File: config.mk
export PLATFORM = asap7
export DESIGN_NAME = multicycle_ctrl
export DESIGN_NICKNAME = d
export VERILOG_FILES = /design/src/rtl/multicycle_ctrl.sv
export SDC_FILE = /design/constraint.sdc
export NUM_CORES = 1
export LEC_CHECK = 0
export ABC_AREA = 1
export BUFFER_PORTS_ARGS = -buffer_cell BUFx4_ASAP7_75t_R
export CAP_MARGIN = 0
export CORE_MARGIN = 1.2
export CORE_UTILIZATION = 40
export CORNER = BC
export CTS_BUF_LIST = BUFx8_ASAP7_75t_R
export CTS_CLUSTER_SIZE = 20
export DETAILED_ROUTE_END_ITERATION = 12
export PLACE_DENSITY = 0.71
export SYNTH_ARGS = -nofsm -noshare
export SYNTH_HDL_FRONTEND = slang
export SYNTH_SLANG_ARGS = --single-unit
File: constraint.sdc
# times in ps, capacitances in fF
create_clock -name clk -period 174 [get_ports clk]
set_input_delay 34.8 -clock clk [delete_from_list [all_inputs] [get_ports clk]]
set_output_delay 34.8 -clock clk [all_outputs]
set_load 1 [all_outputs]
File: src/rtl/multicycle_ctrl.sv
// Multicycle instruction-sequencing controller: Moore FSM plus combinational immediate-format select.
// Optional build macro ILLEGAL_TRAP_EN makes Op=11 a sticky trap; without it Op=11 is a one-cycle NOP.
module multicycle_ctrl (
  input  logic       clk,
  input  logic       reset_n,
  input  logic [1:0] Op,
  input  logic [5:0] Funct,
  input  logic       CondEx,
  output logic       IRWrite,
  output logic       NextPC,
  output logic       RegW,
  output logic       MemW,
  output logic       Branch,
  output logic       AdrSrc,
  output logic       ALUSrcA,
  output logic       ALUOp,
  output logic [1:0] ALUSrcB,
  output logic [1:0] ResultSrc,
  output logic [1:0] ImmSrc,
  output logic       InstrDone,
  output logic       Trap
);

  // state  | meaning
  // FETCH  | read instruction, PC += 4
  // DECODE | read registers, classify by Op
  // MEMADR | compute load/store address
  // MEMRD  | read data memory
  // MEMWB  | write loaded word to register file
  // MEMWR  | write data memory
  // EXECR  | ALU op, register operand
  // EXECI  | ALU op, immediate operand
  // ALUWB  | write ALU result to register file
  // BRANCH | load branch target into PC
  // TRAP   | illegal opcode (sticky or NOP depending on build)
  typedef enum logic [3:0] {
    S_FETCH, S_DECODE, S_MEMADR, S_MEMRD, S_MEMWB, S_MEMWR,
    S_EXECR, S_EXECI, S_ALUWB, S_BRANCH, S_TRAP
  } state_t;

  state_t state, state_next;
  logic   is_cmp;
  logic   reg_w_raw, mem_w_raw, branch_raw;
  logic   ir_write_raw, next_pc_raw, done_raw, trap_raw;

  // CMP/CMN (1010, 1011) only set flags, so they skip write-back
  assign is_cmp = (Funct[4:2] == 3'b101);

  always_ff @(posedge clk or negedge reset_n) begin
    if (!reset_n) state <= S_FETCH;
    else          state <= state_next;
  end

  always_comb begin
    state_next = state;
    case (state)
      S_FETCH:  state_next = S_DECODE;
      S_DECODE: begin
        case (Op)
          2'b01:   state_next = S_MEMADR;
          2'b00:   state_next = Funct[5] ? S_EXECI : S_EXECR;
          2'b10:   state_next = S_BRANCH;
          default: state_next = S_TRAP;
        endcase
      end
      S_MEMADR: state_next = Funct[0] ? S_MEMRD : S_MEMWR;
      S_MEMRD:  state_next = S_MEMWB;
      S_MEMWB:  state_next = S_FETCH;
      S_MEMWR:  state_next = S_FETCH;
      S_EXECR,
      S_EXECI:  state_next = is_cmp ? S_FETCH : S_ALUWB;
      S_ALUWB:  state_next = S_FETCH;
      S_BRANCH: state_next = S_FETCH;
`ifdef ILLEGAL_TRAP_EN
      S_TRAP:   state_next = S_TRAP;
`else
      S_TRAP:   state_next = S_FETCH;
`endif
      default:  state_next = S_FETCH;
    endcase
  end

  always_comb begin
    ir_write_raw = 1'b0;
    next_pc_raw  = 1'b0;
    reg_w_raw    = 1'b0;
    mem_w_raw    = 1'b0;
    branch_raw   = 1'b0;
    done_raw     = 1'b0;
    trap_raw     = 1'b0;
    AdrSrc       = 1'b0;
    ALUSrcA      = 1'b0;
    ALUOp        = 1'b0;
    ALUSrcB      = 2'b00;
    ResultSrc    = 2'b00;
    ImmSrc       = (Op == 2'b11) ? 2'b00 : Op;
    case (state)
      S_FETCH: begin
        ir_write_raw = 1'b1;
        next_pc_raw  = 1'b1;
        ALUSrcA      = 1'b1;
        ALUSrcB      = 2'b10;
        ResultSrc    = 2'b10;
      end
      S_DECODE: begin
        ALUSrcA   = 1'b1;
        ALUSrcB   = 2'b10;
        ResultSrc = 2'b10;
      end
      S_MEMADR: ALUSrcB = 2'b01;
      S_MEMRD:  AdrSrc  = 1'b1;
      S_MEMWB: begin
        ResultSrc = 2'b01;
        reg_w_raw = 1'b1;
        done_raw  = 1'b1;
      end
      S_MEMWR: begin
        AdrSrc    = 1'b1;
        mem_w_raw = 1'b1;
        done_raw  = 1'b1;
      end
      S_EXECR: begin
        ALUOp    = 1'b1;
        done_raw = is_cmp;
      end
      S_EXECI: begin
        ALUSrcB  = 2'b01;
        ALUOp    = 1'b1;
        done_raw = is_cmp;
      end
      S_ALUWB: begin
        reg_w_raw = 1'b1;
        done_raw  = 1'b1;
      end
      S_BRANCH: begin
        ALUSrcB    = 2'b01;
        ResultSrc  = 2'b10;
        branch_raw = 1'b1;
        done_raw   = 1'b1;
      end
      S_TRAP: begin
`ifdef ILLEGAL_TRAP_EN
        trap_raw = 1'b1;
        ImmSrc   = 2'b00;
`else
        done_raw = 1'b1;
`endif
      end
      default: ;
    endcase
  end

  // Reset forces enables low combinationally so an aborted instruction writes nothing
  assign IRWrite   = reset_n & ir_write_raw;
  assign NextPC    = reset_n & next_pc_raw;
  assign RegW      = reset_n & reg_w_raw  & CondEx;
  assign MemW      = reset_n & mem_w_raw  & CondEx;
  assign Branch    = reset_n & branch_raw & CondEx;
  assign InstrDone = reset_n & done_raw;
  assign Trap      = reset_n & trap_raw;

endmodule

File: asap7_excerpts/config.mk
# Excerpt of asap7/config.mk
# A value set with ?= is a default, which the design's own settings replace.
export DONT_USE_CELLS          = *x1p*_ASAP7* *xp*_ASAP7*
export DONT_USE_CELLS          += SDF* ICG*
export MIN_ROUTING_LAYER       ?= M2
export MIN_CLK_ROUTING_LAYER   ?= M4
export MAX_ROUTING_LAYER       ?= M7
File: asap7_excerpts/tech.lef
# Excerpt of asap7/lef/asap7_tech_1x_201209.lef
LAYER M2
  TYPE ROUTING ;
  DIRECTION HORIZONTAL ;
  WIDTH 0.018 ;
  PITCH 0.045 0.036 ;
END M2
LAYER M3
  TYPE ROUTING ;
  DIRECTION VERTICAL ;
  PITCH 0.036 ;
  WIDTH 0.018 ;
END M3
LAYER M4
  TYPE ROUTING ;
  DIRECTION HORIZONTAL ;
  PITCH 0.048 ;
  WIDTH 0.024 ;
END M4
LAYER M5
  TYPE ROUTING ;
  DIRECTION VERTICAL ;
  PITCH 0.048 ;
  WIDTH 0.024 ;
END M5
LAYER M6
  TYPE ROUTING ;
  DIRECTION HORIZONTAL ;
  PITCH 0.064 ;
  WIDTH 0.032 ;
END M6
LAYER M7
  TYPE ROUTING ;
  DIRECTION VERTICAL ;
  PITCH 0.064 ;
  WIDTH 0.032 ;
  TYPE ROUTING ;
  DIRECTION VERTICAL ;
END M7
# Excerpt of asap7/lef/asap7sc7p5t_28_R_1x_220121a.lef
SITE asap7sc7p5t
  CLASS CORE ;
  SIZE 0.054 BY 0.270 ;
END asap7sc7p5t
File: asap7_excerpts/setRC.tcl
# Excerpt of asap7/setRC.tcl
# Resistance in kohm and capacitance in fF, per um of wire. Final timing uses extracted values instead.
set_layer_rc -layer M2 -resistance 4.62311E-02 -capacitance 1.84542E-01
set_layer_rc -layer M3 -resistance 3.63251E-02 -capacitance 1.53955E-01
set_layer_rc -layer M4 -resistance 2.03083E-02 -capacitance 1.89434E-01
set_layer_rc -layer M5 -resistance 1.93005E-02 -capacitance 1.71593E-01
set_layer_rc -layer M6 -resistance 1.18619E-02 -capacitance 1.76146E-01
set_layer_rc -layer M7 -resistance 1.25311E-02 -capacitance 1.47030E-01
set_wire_rc -signal -resistance 3.23151E-02 -capacitance 1.73323E-01
set_wire_rc -clock -resistance 5.13971E-02 -capacitance 1.44549E-01
File: asap7_excerpts/cells.lib
/* An excerpt, not the whole library; the values are those that the flow read. It holds, for a
   selection of cell families, the type with the most total area after synthesis (run 1). Some cells
   of the worst setup path after synthesis (run 1) are included. Some of that path's arcs have their
   delay table, with only the index points near the path's slews and loads. Units and nominal
   conditions, the same in each file, are given once. Other cells, attributes and tables are
   omitted. */
/* asap7/lib/NLDM/asap7sc7p5t_INVBUF_RVT_FF_nldm_220122.lib.gz */
library (asap7sc7p5t_INVBUF_RVT_FF_nldm_211120) {
  delay_model : table_lookup;
  capacitive_load_unit (1,ff);
  leakage_power_unit : "1pW";
  time_unit : "1ps";
  voltage_unit : "1V";
  nom_temperature : 0;
  nom_voltage : 0.77;
  operating_conditions (PVT_0P77V_0C) {
    process : 1;
    temperature : 0;
    voltage : 0.77;
  }
  lu_table_template (delay_template_7x7_x1) {
    variable_1 : input_net_transition;
    variable_2 : total_output_net_capacitance;
  }
  cell (BUFx2_ASAP7_75t_R) {
    area : 0.0729;
    pin (Y) {
      direction : output;
      function : "A";
      timing () {
        related_pin : "A";
        timing_sense : positive_unate;
        timing_type : combinational;
        cell_rise (delay_template_7x7_x1) {
          index_1 ("10, 20");
          index_2 ("1.44, 2.88");
          values ( \
            "14.375, 16.6819", \
            "17.1077, 19.4002" \
          );
        }
      }
    }
    pin (A) {
      direction : input;
      capacitance : 0.577042;
      rise_capacitance : 0.577042;
      fall_capacitance : 0.576706;
    }
  }
  cell (INVx3_ASAP7_75t_R) {
    area : 0.0729;
    pin (Y) {
      direction : output;
      function : "!A";
      timing () {
        related_pin : "A";
        timing_sense : negative_unate;
        timing_type : combinational;
        cell_rise (delay_template_7x7_x1) {
          index_1 ("20, 40");
          index_2 ("1.44, 2.88, 5.76");
          values ( \
            "7.22276, 9.47072, 13.0249", \
            "9.57215, 12.661, 17.4437" \
          );
        }
      }
    }
    pin (A) {
      direction : input;
      capacitance : 1.95945;
      rise_capacitance : 1.95867;
      fall_capacitance : 1.95945;
    }
  }
}
/* asap7/lib/NLDM/asap7sc7p5t_SIMPLE_RVT_FF_nldm_211120.lib.gz */
library (asap7sc7p5t_SIMPLE_RVT_FF_nldm_250407) {
  lu_table_template (delay_template_7x7) {
    variable_1 : input_net_transition;
    variable_2 : total_output_net_capacitance;
  }
  cell (AND4x1_ASAP7_75t_R) {
    area : 0.10206;
    pin (Y) {
      direction : output;
      function : "(A * B * C * D)";
      timing () {
        related_pin : "A";
        timing_sense : positive_unate;
        timing_type : combinational;
        cell_rise (delay_template_7x7) {
          index_1 ("10, 20");
          index_2 ("1.44, 2.88");
          values ( \
            "23.0759, 27.9072", \
            "25.654, 30.4707" \
          );
        }
      }
    }
    pin (A) {
      direction : input;
      capacitance : 0.65759;
      rise_capacitance : 0.656388;
      fall_capacitance : 0.65759;
    }
    pin (B) {
      direction : input;
      capacitance : 0.613859;
      rise_capacitance : 0.613859;
      fall_capacitance : 0.603316;
    }
    pin (C) {
      direction : input;
      capacitance : 0.612111;
      rise_capacitance : 0.612111;
      fall_capacitance : 0.600632;
    }
    pin (D) {
      direction : input;
      capacitance : 0.630056;
      rise_capacitance : 0.630056;
      fall_capacitance : 0.617848;
    }
  }
  cell (NAND2x1_ASAP7_75t_R) {
    area : 0.08748;
    cell_leakage_power : 73.0228;
    leakage_power () {
      value : 73.0228;
    }
    pin (Y) {
      direction : output;
      function : "(!A) + (!B)";
    }
    pin (A) {
      direction : input;
      capacitance : 1.07898;
      rise_capacitance : 1.07898;
      fall_capacitance : 1.04531;
    }
    pin (B) {
      direction : input;
      capacitance : 1.08055;
      rise_capacitance : 1.07894;
      fall_capacitance : 1.08055;
    }
  }
  cell (NAND2x2_ASAP7_75t_R) {
    area : 0.1458;
    pin (Y) {
      direction : output;
      function : "(!A) + (!B)";
      timing () {
        related_pin : "B";
        timing_sense : negative_unate;
        timing_type : combinational;
        cell_fall (delay_template_7x7) {
          index_1 ("20, 40, 80");
          index_2 ("2.88, 5.76");
          values ( \
            "10.1078, 13.9841", \
            "12.4305, 17.5801", \
            "14.888, 21.7986" \
          );
        }
      }
    }
    pin (A) {
      direction : input;
      capacitance : 2.09909;
      rise_capacitance : 2.09909;
      fall_capacitance : 2.03619;
    }
    pin (B) {
      direction : input;
      capacitance : 2.22176;
      rise_capacitance : 2.21795;
      fall_capacitance : 2.22176;
    }
  }
  cell (NOR2x1_ASAP7_75t_R) {
    area : 0.08748;
    cell_leakage_power : 45.8729;
    leakage_power () {
      value : 45.8729;
    }
    pin (Y) {
      direction : output;
      function : "(!A * !B)";
    }
    pin (A) {
      direction : input;
      capacitance : 1.08944;
      rise_capacitance : 1.05275;
      fall_capacitance : 1.08944;
    }
    pin (B) {
      direction : input;
      capacitance : 1.10419;
      rise_capacitance : 1.10419;
      fall_capacitance : 1.10223;
    }
  }
}
/* asap7/lib/NLDM/asap7sc7p5t_SEQ_RVT_FF_nldm_220123.lib */
library (asap7sc7p5t_SEQ_RVT_FF_nldm_220123) {
  lu_table_template (delay_template_7x7) {
    variable_1 : input_net_transition;
    variable_2 : total_output_net_capacitance;
  }
  cell (DFFASRHQNx1_ASAP7_75t_R) {
    area : 0.37908;
    leakage_power () {
      value : 190.671;
    }
    pin (QN) {
      direction : output;
      function : "IQN";
      timing () {
        related_pin : "CLK";
        timing_sense : non_unate;
        timing_type : rising_edge;
        cell_rise (delay_template_7x7) {
          index_1 ("5, 10");
          index_2 ("2.88, 5.76");
          values ( \
            "46.3054, 55.9834", \
            "47.8334, 57.5094" \
          );
        }
      }
    }
    pin (CLK) {
      direction : input;
      capacitance : 0.503152;
      rise_capacitance : 0.503152;
      fall_capacitance : 0.502958;
    }
    pin (D) {
      direction : input;
      capacitance : 0.623429;
      rise_capacitance : 0.623429;
      fall_capacitance : 0.620511;
    }
    pin (RESETN) {
      direction : input;
      capacitance : 0.802909;
      rise_capacitance : 0.802909;
      fall_capacitance : 0.800303;
    }
    pin (SETN) {
      direction : input;
      capacitance : 1.16446;
      rise_capacitance : 1.16211;
      fall_capacitance : 1.16446;
    }
    ff (IQN,IQNN) {
      clear : "!SETN";
      clocked_on : "CLK";
      next_state : "!D";
      preset : "!RESETN";
    }
  }
}
# After elaboration in Yosys (flattened, before gate mapping)
# Index checks and enable logic that the tools add are counted.
# word_totals
reg_bits	4
inputBits	11
out_inout_bits	16
word_cells	48
# op_classes
eq_ne	14
muxes	16
bitwise_logic	8
n_reduce_logical	9
# ops
op	n
4-bit one-hot mux with 5 select lines	1
4-bit by 3-bit equality test with 1-bit output (second input constant)	4
4-bit equality test (second input constant)	3
4-bit one-hot mux with 3 select lines	1
1-bit bitwise AND	8
4-bit by 2-bit equality test with 1-bit output (second input constant)	2
1-bit two-way mux	8
2-bit one-hot mux with 2 select lines	2
2-bit OR reduction	4
3-bit OR reduction	2
5-bit OR reduction	1
2-bit equality test (second input constant)	2
4-bit by 1-bit equality test with 1-bit output (second input constant)	1
4-bit logical NOT	1
4-bit two-way mux	1
3-bit equality test (second input constant)	1
3-bit two-way mux	1
2-bit by 1-bit equality test with 1-bit output (second input constant)	1
2-bit logical NOT	1
2-bit two-way mux	1
1-bit one-hot mux with 2 select lines	1

# Depth between registers and ports, before layout
# Gate-level depths: netlist (run 1).
# depth
word_depth	5
ltp_mapped	5
ltp_nobuf	5

# Worst setup path after synthesis (run 1)
# No wires, ideal clock.
# synth_timing
path_kind	register -> output
start	reg state[3]
end	out NextPC
arrival_ps	124.9
t_required_ps	139.2
path_slack_ps	14.3
stages_incl_launch_ff	5
path_buffers	1
path_cell_list	DFFASRHQNx1 -> NAND2x2 -> INVx3 -> AND4x1 -> BUFx2
# synth_via
elab_chain_len	3
# synth_lines
item	line	text
from (decl)	41	state_t state, state_next;
from (signal assigned)	51	else state <= state_next;
4-bit logical NOT	--	
1-bit two-way mux	--	
1-bit bitwise AND	--	
to (decl)	10	output logic NextPC,
# No other way between the ends.

# Worst setup path in the final report (run 1)
# layout_timing
start	reg state[2]
end	out ALUSrcB[0]
# layout_via
elab_chain_len	3
elab_cells_between_ends	8
cone_classes	4 x eq/ne; 1 x mux; 3 x reduce/logical
# layout_lines
item	line	text
4-bit by 3-bit equality test with 1-bit output, or another cell as far along	97	case (state)
3-bit OR reduction (no source line) or 2-bit OR reduction (tied branches)	--	
2-bit one-hot mux with 2 select lines (*)	97	
to (decl)	17	output logic [1:0] ALUSrcB,
# Mark *: on every way between the ends. The rest lies on a longest branch, timed or not.

# The excerpt's cells in the synthesized netlist (run 1)
# synth_cell_usage
cell	n	total_area_um2
DFFASRHQNx1	4	1.516
NOR2x1	12	1.050
NAND2x1	9	0.787
NAND2x2	4	0.583
INVx3	4	0.292
BUFx2	3	0.219
AND4x1	2	0.204
other types (15)	24	2.435
all cells	62	7.086

# Cell delays on the worst setup path before layout (run 1)
# No wires, ideal clock.
# synth_launch
path_kind	register -> output
launch_clock_arrival_ps	0.0
# synth_path_arcs
cell	arc	edges	in_slew_ps	output_load_fF	arc_delay_ps
DFFASRHQNx1	CLK to QN	rise to rise	0.0	5.57	53.8
NAND2x2	B to Y	rise to fall	42.8	5.28	17.0
INVx3	A to Y	fall to rise	22.6	5.63	13.4
AND4x1	A to Y	rise to rise	16.6	1.58	25.2
BUFx2	A to Y	rise to rise	16.2	1.00	15.4
# synth_path_end
arrival_ps	124.9
t_required_ps	139.2
path_slack_ps	14.3

==> results.ini, run 1 <==
[logic_synthesis]
ys_async_sr_fraction_pct=100
syn_area_um2=7.09
synth.most_common_cell=NOR2x1
netlist_instances=62
synth_area_leaders=DFFASRHQNx1 21%, NOR2x1 15%, NAND2x1 11%, NAND2x2 8.2%, AOI211x1 4.9%
yosysTopAreaCellShare_pct=21.4
avgSynthCellArea_um2=0.114
ys.flop_type=DFFASRHQNx1
yosysWarnings=1
synth-seq-area-share_pct=21.4
synth_cell_types=22
synth_seq_cells=4
yosys.area.top_type=DFFASRHQNx1
synthTopCellsByCount=12 x NOR2x1, 9 x NAND2x1, 6 x INVx1

[global_routing]
grt_first_pass_wirelength_um=302
grt_pass1_vias=672
grt_use_total_pct=5.72
overflow=0
grt_max_degree=9

[sta]
max_freq_mhz=5180
fin_ws_ps=-18.9
worstMarginPinSlew_ps=26.4
whs_ps=4.32
setup_viol=13
period_needed_ps=193
finClkSkew_ps=0.514
slew_viol_final=0
post-route-period-util_pct=111
rsz0062_at_grt=yes
slew_headroom_pct=91.7
finalHoldViolCount=0

[worst_setup_path]
startpoint_type=flip-flop
crit_arrival_ps=158
crit_chain=BUFx3, BUFx6f, NAND2x2, OR2x2, NAND3x1, BUFx4f
max_stage_delay_ps=38
crit_type=reg -> out
worstPathMaxFanout=4
cp.required_ps=139
slowest_stage=DFFASRHQNx1
cp-end-kind=primary output

[floorplan]
die_y_um=6.61
initial_utilization_pct=42.1
die-area_um2=43.7
core_area_um2=16.8
rows=15
die_x_um=6.61
boundaryPins=27

[final_layout]
drive_gt1_share_pct=61.3
syn2layout_area_growth_pct=87.9
multi_input_area_um2=4.81
largest_reg_flops=4
fin_nets=119
reg_top3=state: 4 flops
fillers=87
regMostFlops=state
seqCellArea_um2=1.52
diodes=0

[placed_design]
portBuffers=24
gp_congestion=0.469
hpwl_um=140

[run_status]
outcome=finished with violations
violations=setup timing

[clock_tree]
cts_buffers=3
cts_tree=done
clk_pin_slew_ps=7
clkSinkCount=4
htreeDepth=1
cts_root_buffer=BUFx8
clkLatencyLatePin_ps=31
clockBufferDepth=2

[detailed_routing]
vias=634
drt_pass1_iterations=2
drt-total-wl_um=181
wl_m3_um=90
first_iter_violations=6
vias_per_cell=4.66
avgRoutedWirePerCell_um=1.33
wirelength_m2_um=63
drc=0
wl_m4_um=19
ant_nets=0

[power_and_ir_drop]
power.density_nw_per_um2=56300
p_leak_nw=9.09
peakVddDrop_mv=17.6
p_total_w=0.000749

[job]
drv_cap=0

[hold_path]
hold_path.class=in -> async

==> cell families after synthesis <==
group           after synthesis  synth area share (%)
other cells                   2                  1.23
compound gates                9                  17.5
simple gates                 32                  46.1
flops                         4                  21.4
buf+inv                      15                  13.8
==> area by class of cell <==
cell class | count | area share (%)
clock buffers | 3 | 3.94
inverters | 11 | 4.71
multi-input cells | 41 | 36.1
flip-flops and latches | 4 | 11.4
well taps | 30 | 6.57
tie cells | 5 | 1.64
repair buffers | 42 | 35.6
==> worst max-delay path: cells and delay by family, from the launching register on <==
kind / cells / cell delay (ps)
AND/OR/NAND/NOR: 3 / 42
flip-flops: 1 / 38
buffers and inverters: 3 / 47
==> routing by layer <==
layer  vias to the layer above  GRT usage [%]  part of all wire (%)
M7                           -              0                     0
M6                           0              0                     0
M5                           0           2.82                   3.9
M4                           8           2.64                    10
M3                          36           11.7                    50
M2                         317           10.7                    35
M1                         273              -                     -
==> where the power goes <==
part	internal (W)	switching [W]	leakage, nW
clock network	0.0000774	0.0000168	0.457
registers	0.0000574	0.00000892	0.441
logic	0.000314	0.000275	8.19
==> worst paths after layout <==
| check | startpoint | to | slack [ps] | cells after the start |
|---|---|---|---|---|
| worst max register to register | state[1]$_DFF_PN0_ | state[0]$_DFF_PN0_ | 35 | 7 |
| worst min-delay path | reset_n | state[0]$_DFF_PN0_ | 4 | 1 |
| worst max-delay path | state[2]$_DFF_PN0_ | ALUSrcB[0] | -19 | 6 |
| worst min register to register | state[0]$_DFF_PN0_ | state[0]$_DFF_PN0_ | 51 | 2 |
| max in group asynchronous | reset_n | state[1]$_DFF_PN0_ | 161 | 1 |
| min in group clk | Funct[0] | state[1]$_DFF_PN0_ | 24 | 3 |
==> repair_timing <==
action / in CTS / in global routing
hold buffers: 0 / 0
setup endpoints to repair: 13 / 13
gates cloned: 0 / 0
pin swaps: 13 / 7
resized for setup: 26 / 6
setup buffers: 9 / 3
==> through the flow <==
stage / setup WS [ps] / TNS, ps / instance area, um2 / util, % / cells
2_1_floorplan: 14.3 / 0 / 7.22 / - / 65
3_3_place_gp: 2.70 / 0 / 10.7 / 63.5 / 121
3_5_place_dp: 2.02 / 0 / 10.7 / 63.5 / 121
4_1_cts: -19.2 / -153 / 12.8 / 75.9 / 133
5_1_grt: -24.5 / -207 / 13.3 / 79.0 / 136
6_report: -18.9 / -139 / 13.3 / 79.0 / 136
==> placed cells by master, fill, tap and decap left out, types with 3 or more instances in the layout <==
| cell type | n |
|---|---|
| BUFx8 | 3 |
| INVx1 | 5 |
| NOR2x2 | 4 |
| NAND2x1 | 7 |
| BUFx6f | 12 |
| INVx3 | 4 |
| DFFASRHQNx1 | 4 |
| BUFx4 | 11 |
| BUFx3 | 12 |
| TIEHIx1 | 4 |
| NAND2x2 | 6 |
| NOR2x1 | 9 |
| BUFx4f | 7 |
No activity file was read; power rests on OpenSTA's default activity.
==> run 2: changes to the inputs <==
RECOVER_POWER = 100   (was not set)
==> run 2 against run 1 <==
  * The run still ends with setup timing unresolved
  * Register-to-register slack worse by 10 ps
  * Largest cell class unchanged
  * Total power shrank 1.1%
  * Routed wire length unchanged
  * Clock skew is essentially flat
  * First-iteration DRC count is the same
  * Clock-buffer cell count is the same
  * Combinational power is 1% lower
==> results.ini, run 2 (synthesis gave the netlist of run 1 again) <==
[sta]
rsz0062_at_grt=yes
slew_headroom_pct=91.7
finalHoldViolCount=0
post-route-period-util_pct=111
finClkSkew_ps=0.525
max_freq_mhz=5180
fin_ws_ps=-18.9
period_needed_ps=193
whs_ps=4.30
worstMarginPinSlew_ps=26.4
setup_viol=13
slew_viol_final=0

[floorplan]
rows=15
initial_utilization_pct=42.1
die_y_um=6.61
die_x_um=6.61
die-area_um2=43.7
boundaryPins=27
core_area_um2=16.8

[worst_setup_path]
max_stage_delay_ps=38
crit_chain=BUFx3, BUFx6f, NAND2x2, OR2x2, NAND3x1, BUFx4f
cp-end-kind=primary output
worstPathMaxFanout=4
slowest_stage=DFFASRHQNx1
startpoint_type=flip-flop
crit_arrival_ps=158
rrSetupSlack_ps=25
reg2reg_to=state[0]$_DFF_PN0_
r2r_cells=7
cp.required_ps=139
r2r-start=state[1]$_DFF_PN0_
crit_type=reg -> out

[power_and_ir_drop]
p_sw_share_pct=40.4
peakVddDrop_mv=17.5
p_total_w=0.000740
p_comb_share_pct=78.4
p_leak_nw=8.91
p_seq_share_pct=8.8
p_clk_share_pct=12.7
p_sw_w=0.000299
p_int_w=0.000441
power.density_nw_per_um2=56100

[global_routing]
m3_usage_pct=11.7
grt_first_pass_wirelength_um=302
grt_use_total_pct=5.72
grt_max_degree=9
busiest_layer=M3
overflow=0
grt_pass1_vias=672
m2_usage_pct=10.7
grtUsagem4_pct=2.64

[clock_tree]
cts_buffers=3
clockBufferDepth=2
hold_buffers=0
htreeDepth=1
cts_root_buffer=BUFx8
clkSinkCount=4
cts_tree=done
clkLatencyLatePin_ps=31
clk_pin_slew_ps=7

[detailed_routing]
first_iter_violations=6
vias_per_cell=4.64
drt_pass1_iterations=2
avgRoutedWirePerCell_um=1.33
drt-total-wl_um=181
vias=631
ant_nets=0
drc=0

[final_layout]
largest_reg_flops=4
final_cell_area_um2=13.2
syn2layout_area_growth_pct=86.4
fillers=89
fin_nets=119
layout_common_cells=11 x BUFx4, 11 x BUFx6f, 10 x BUFx3
reg_top3=state: 4 flops
diodes=0
regMostFlops=state
seqCellArea_um2=1.52
multi_input_area_um2=4.81
drive_gt1_share_pct=61.3

[placed_design]
hpwl_um=140
pre_cts_ws_ps=2.02
gp_congestion=0.469
portBuffers=24
place_area_um2=10.7

[run_status]
violations=setup timing
outcome=finished with violations

[job]
drv_cap=0

[hold_path]
hold_path.class=in -> async

## run 2: cell count changes in the layout (fill, tap and decap cells not counted)
cell and delta:
BUFx2 +3, BUFx3 -2, BUFx6f -1
## run 2: final cells by class
class	count	share of cell area (%)
Sequential cell	4	11.5
Tie cell	5	1.66
Clock buffer	3	3.97
Tap cell	30	6.62
Inverter	11	4.75
Multi-Input combinational cell	41	36.4
Timing Repair Buffer	42	35.1
## run 2: how the worst max path moves through the flow
| stage | slack, ps | depth (start not counted) | from | to |
|---|---|---|---|---|
| after floorplan | 14 | 4 | state[3]$_DFF_PN0_ | NextPC |
| after global routing | -25 | 6 | state[2]$_DFF_PN0_ | MemW |
| after global placement | 3 | 4 | state[3]$_DFF_PN0_ | AdrSrc |
| final | -19 | 6 | state[2]$_DFF_PN0_ | ALUSrcB[0] |
| after detailed placement | 2 | 6 | state[2]$_DFF_PN0_ | ALUSrcB[0] |
| after CTS | -19 | 6 | state[2]$_DFF_PN0_ | ALUSrcB[0] |
## run 2: what timing repair did
item	4_1_cts	5_1_grt
setup buffers	9	3
pin swaps	13	7
hold endpoints to repair	0	0
resized for setup	26	6
endpoints found under the setup margin	13	13
## run 2: critical path: cells and delay by family, from the launching register on
kind,cells,cell delay [ps]
flip-flops,1,38
AND/OR/NAND/NOR,3,42
buffers and inverters,3,47
## run 2: stage by stage
step                      setup TNS [ps]  std cells  utilization [%]
after global placement                 0        121             63.5
after floorplan                        0         65                -
after CTS                           -153        133             75.9
after detailed placement               0        121             63.5
after global routing                -223        136             78.4
final                               -154        136             78.4
## run 2: layer usage
| metal | wire [um] | vias to the layer above | part of all wire [%] |
|---|---|---|---|
| M4 | 19 | 8 | 10 |
| M1 | - | 273 | - |
| M2 | 63 | 314 | 35 |
| M7 | 0 | - | 0 |
| M3 | 90 | 36 | 50 |
| M6 | 0 | 0 | 0 |
| M5 | 7 | 0 | 3.9 |
## run 2: power by group through the flow
stage / Clock [W] / Combinational (W) / Sequential [W]
6_report: 0.0000943 / 0.000581 / 0.0000654
4_1_cts: 0.0000949 / 0.000538 / 0.0000700
3_3_place_gp: 0 / 0.000381 / 0.0000891
2_1_floorplan: 0 / 0.000245 / 0.0000872
5_1_grt: 0.0000978 / 0.000606 / 0.0000664
3_5_place_dp: 0 / 0.000384 / 0.0000899
==> run 3: changes to the inputs <==
CTS_BUF_LIST = BUFx4_ASAP7_75t_R   (was BUFx8_ASAP7_75t_R)
==> run 3 against run 2 <==
  * Total power is 13% lower
  * Routed wire length is 6.6% lower
  * Worst setup slack worse by 2.2 ps
  * Highest routed layer unchanged
  * Clock skew is 0.085 ps higher
  * First-iteration DRC count grew to 2.8 times the previous value
  * The run still ends with setup timing unresolved
  * Non-clock buffer count is 3 lower
  * Clock power is 41% lower
  * Register-to-register slack better by 5 ps
==> results.ini, run 3 (synthesis gave the netlist of run 1 again) <==
[run_status]
outcome=finished with violations
violations=setup timing

[detailed_routing]
drc=0
drt-total-wl_um=169
first_iter_violations=17
avgRoutedWirePerCell_um=1.27
drt_pass1_iterations=3
vias_per_cell=4.63
vias=616
ant_nets=0

[clock_tree]
cts_root_buffer=BUFx4
hold_buffers=0
cts_tree=done
clkLatencyLatePin_ps=33
clk_pin_slew_ps=8
cts_buffers=3
clockBufferDepth=2
htreeDepth=1
clkSinkCount=4

[power_and_ir_drop]
p_seq_share_pct=10.8
p_comb_share_pct=80.7
peakVddDrop_mv=17.4
p_leak_nw=7.85
p_sw_w=0.000279
p_clk_share_pct=8.5
p_sw_share_pct=43.2
power.density_nw_per_um2=52200
p_int_w=0.000367

[final_layout]
fin_nets=116
regMostFlops=state
layout_commonest_cell=BUFx4
largest_reg_flops=4
syn2layout_area_growth_pct=74.7
drive_gt1_share_pct=57.3
diodes=0
layout_common_cells=15 x BUFx4, 10 x NOR2x1, 9 x BUFx4f, 9 x BUFx3, 8 x NAND2x1
reg_top3=state: 4 flops
fin_cells=133
utilization_pct=73.5
fillers=94

[sta]
rsz0062_at_grt=yes
max_freq_mhz=5130
whs_ps=1.71
fin_ws_ps=-21.1
finalHoldViolCount=0
slew_headroom_pct=88.0
post-route-period-util_pct=112
finClkSkew_ps=0.610
worstMarginPinSlew_ps=38.3
slew_viol_final=0
setup_viol=13
period_needed_ps=195

[worst_setup_path]
r2r-start=state[1]$_DFF_PN0_
r2r_cells=6
rrSetupSlack_ps=30
worstPathMaxFanout=4
crit_type=reg -> out
reg2reg_to=state[0]$_DFF_PN0_
cp.required_ps=139
crit_arrival_ps=160
cp-end-kind=primary output
startpoint_type=flip-flop

[placed_design]
gp_congestion=0.469
hpwl_um=140
dp_cells=121
portBuffers=24

[floorplan]
core_area_um2=16.8
rows=15
die_x_um=6.61
die-area_um2=43.7
initial_utilization_pct=42.1
boundaryPins=27
die_y_um=6.61

[global_routing]
overflow=0
grt_max_degree=9
grt_first_pass_wirelength_um=285
grt_pass1_vias=664
grt_use_total_pct=5.26

[hold_path]
hold_path.class=in -> async

[job]
drv_cap=0

run 3: metrics by stage:
stage	instance area (um2)	worst slack, ps	setup TNS, ps	power (W)
floorplan	7.22	14.3	0	0.000332
global placement	10.7	2.70	0	0.000470
detailed placement	10.7	2.02	0	0.000473
CTS	12.1	-20.4	-201	0.000616
global route	12.4	-26.4	-258	0.000674
finish	12.4	-21.1	-190	0.000646
run 3: layout make-up:
type,count,area [um2],share of cell area [%]
flip-flops and latches,4,1.52,12.2
tie cells,5,0.219,1.77
inverters,11,0.627,5.06
repair buffers,39,4.16,33.6
well taps,30,0.875,7.07
clock buffers,3,0.306,2.47
multi-input cells,41,4.68,37.8
run 3: critical path, cell delays in order, from the launching register on:
cell and delay (ps):
DFFASRHQNx1 38, BUFx3 19, INVx2 6, NAND2x1 15, OR2x2 22, NOR2x1 7, BUFx4 19
run 3: metal layers:
| layer | global-route usage (%) | routed length, um |
|---|---|---|
| M7 | 0 | 0 |
| M6 | 0 | 0 |
| M4 | 2.35 | 20 |
| M3 | 10.7 | 82 |
| M5 | 2.52 | 6 |
| M2 | 10.1 | 59 |
run 3: worst max-delay path by stage:
stage                  startpoint    endpoint  slack [ps]
2_1_floorplan  state[3]$_DFF_PN0_      NextPC          14
3_3_place_gp   state[3]$_DFF_PN0_      AdrSrc           3
3_5_place_dp   state[2]$_DFF_PN0_  ALUSrcB[0]           2
4_1_cts        state[2]$_DFF_PN0_  ALUSrcB[0]         -20
5_1_grt        state[2]$_DFF_PN0_        MemW         -26
6_report       state[3]$_DFF_PN0_      Branch         -21
run 3: what timing repair did:
item,4_1_cts,5_1_grt
pin swaps,15,4
endpoints found under the setup margin,13,13
setup buffers,8,1
gates cloned,0,0
resized for setup,14,8
run 3: power by group through the flow:
stage               registers, W  clock network, W  logic, W
floorplan              0.0000872                 0  0.000245
detailed placement     0.0000899                 0  0.000384
CTS                    0.0000700         0.0000556  0.000490
finish                 0.0000696         0.0000552  0.000522
global placement       0.0000891                 0  0.000381
global route           0.0000709         0.0000582  0.000544
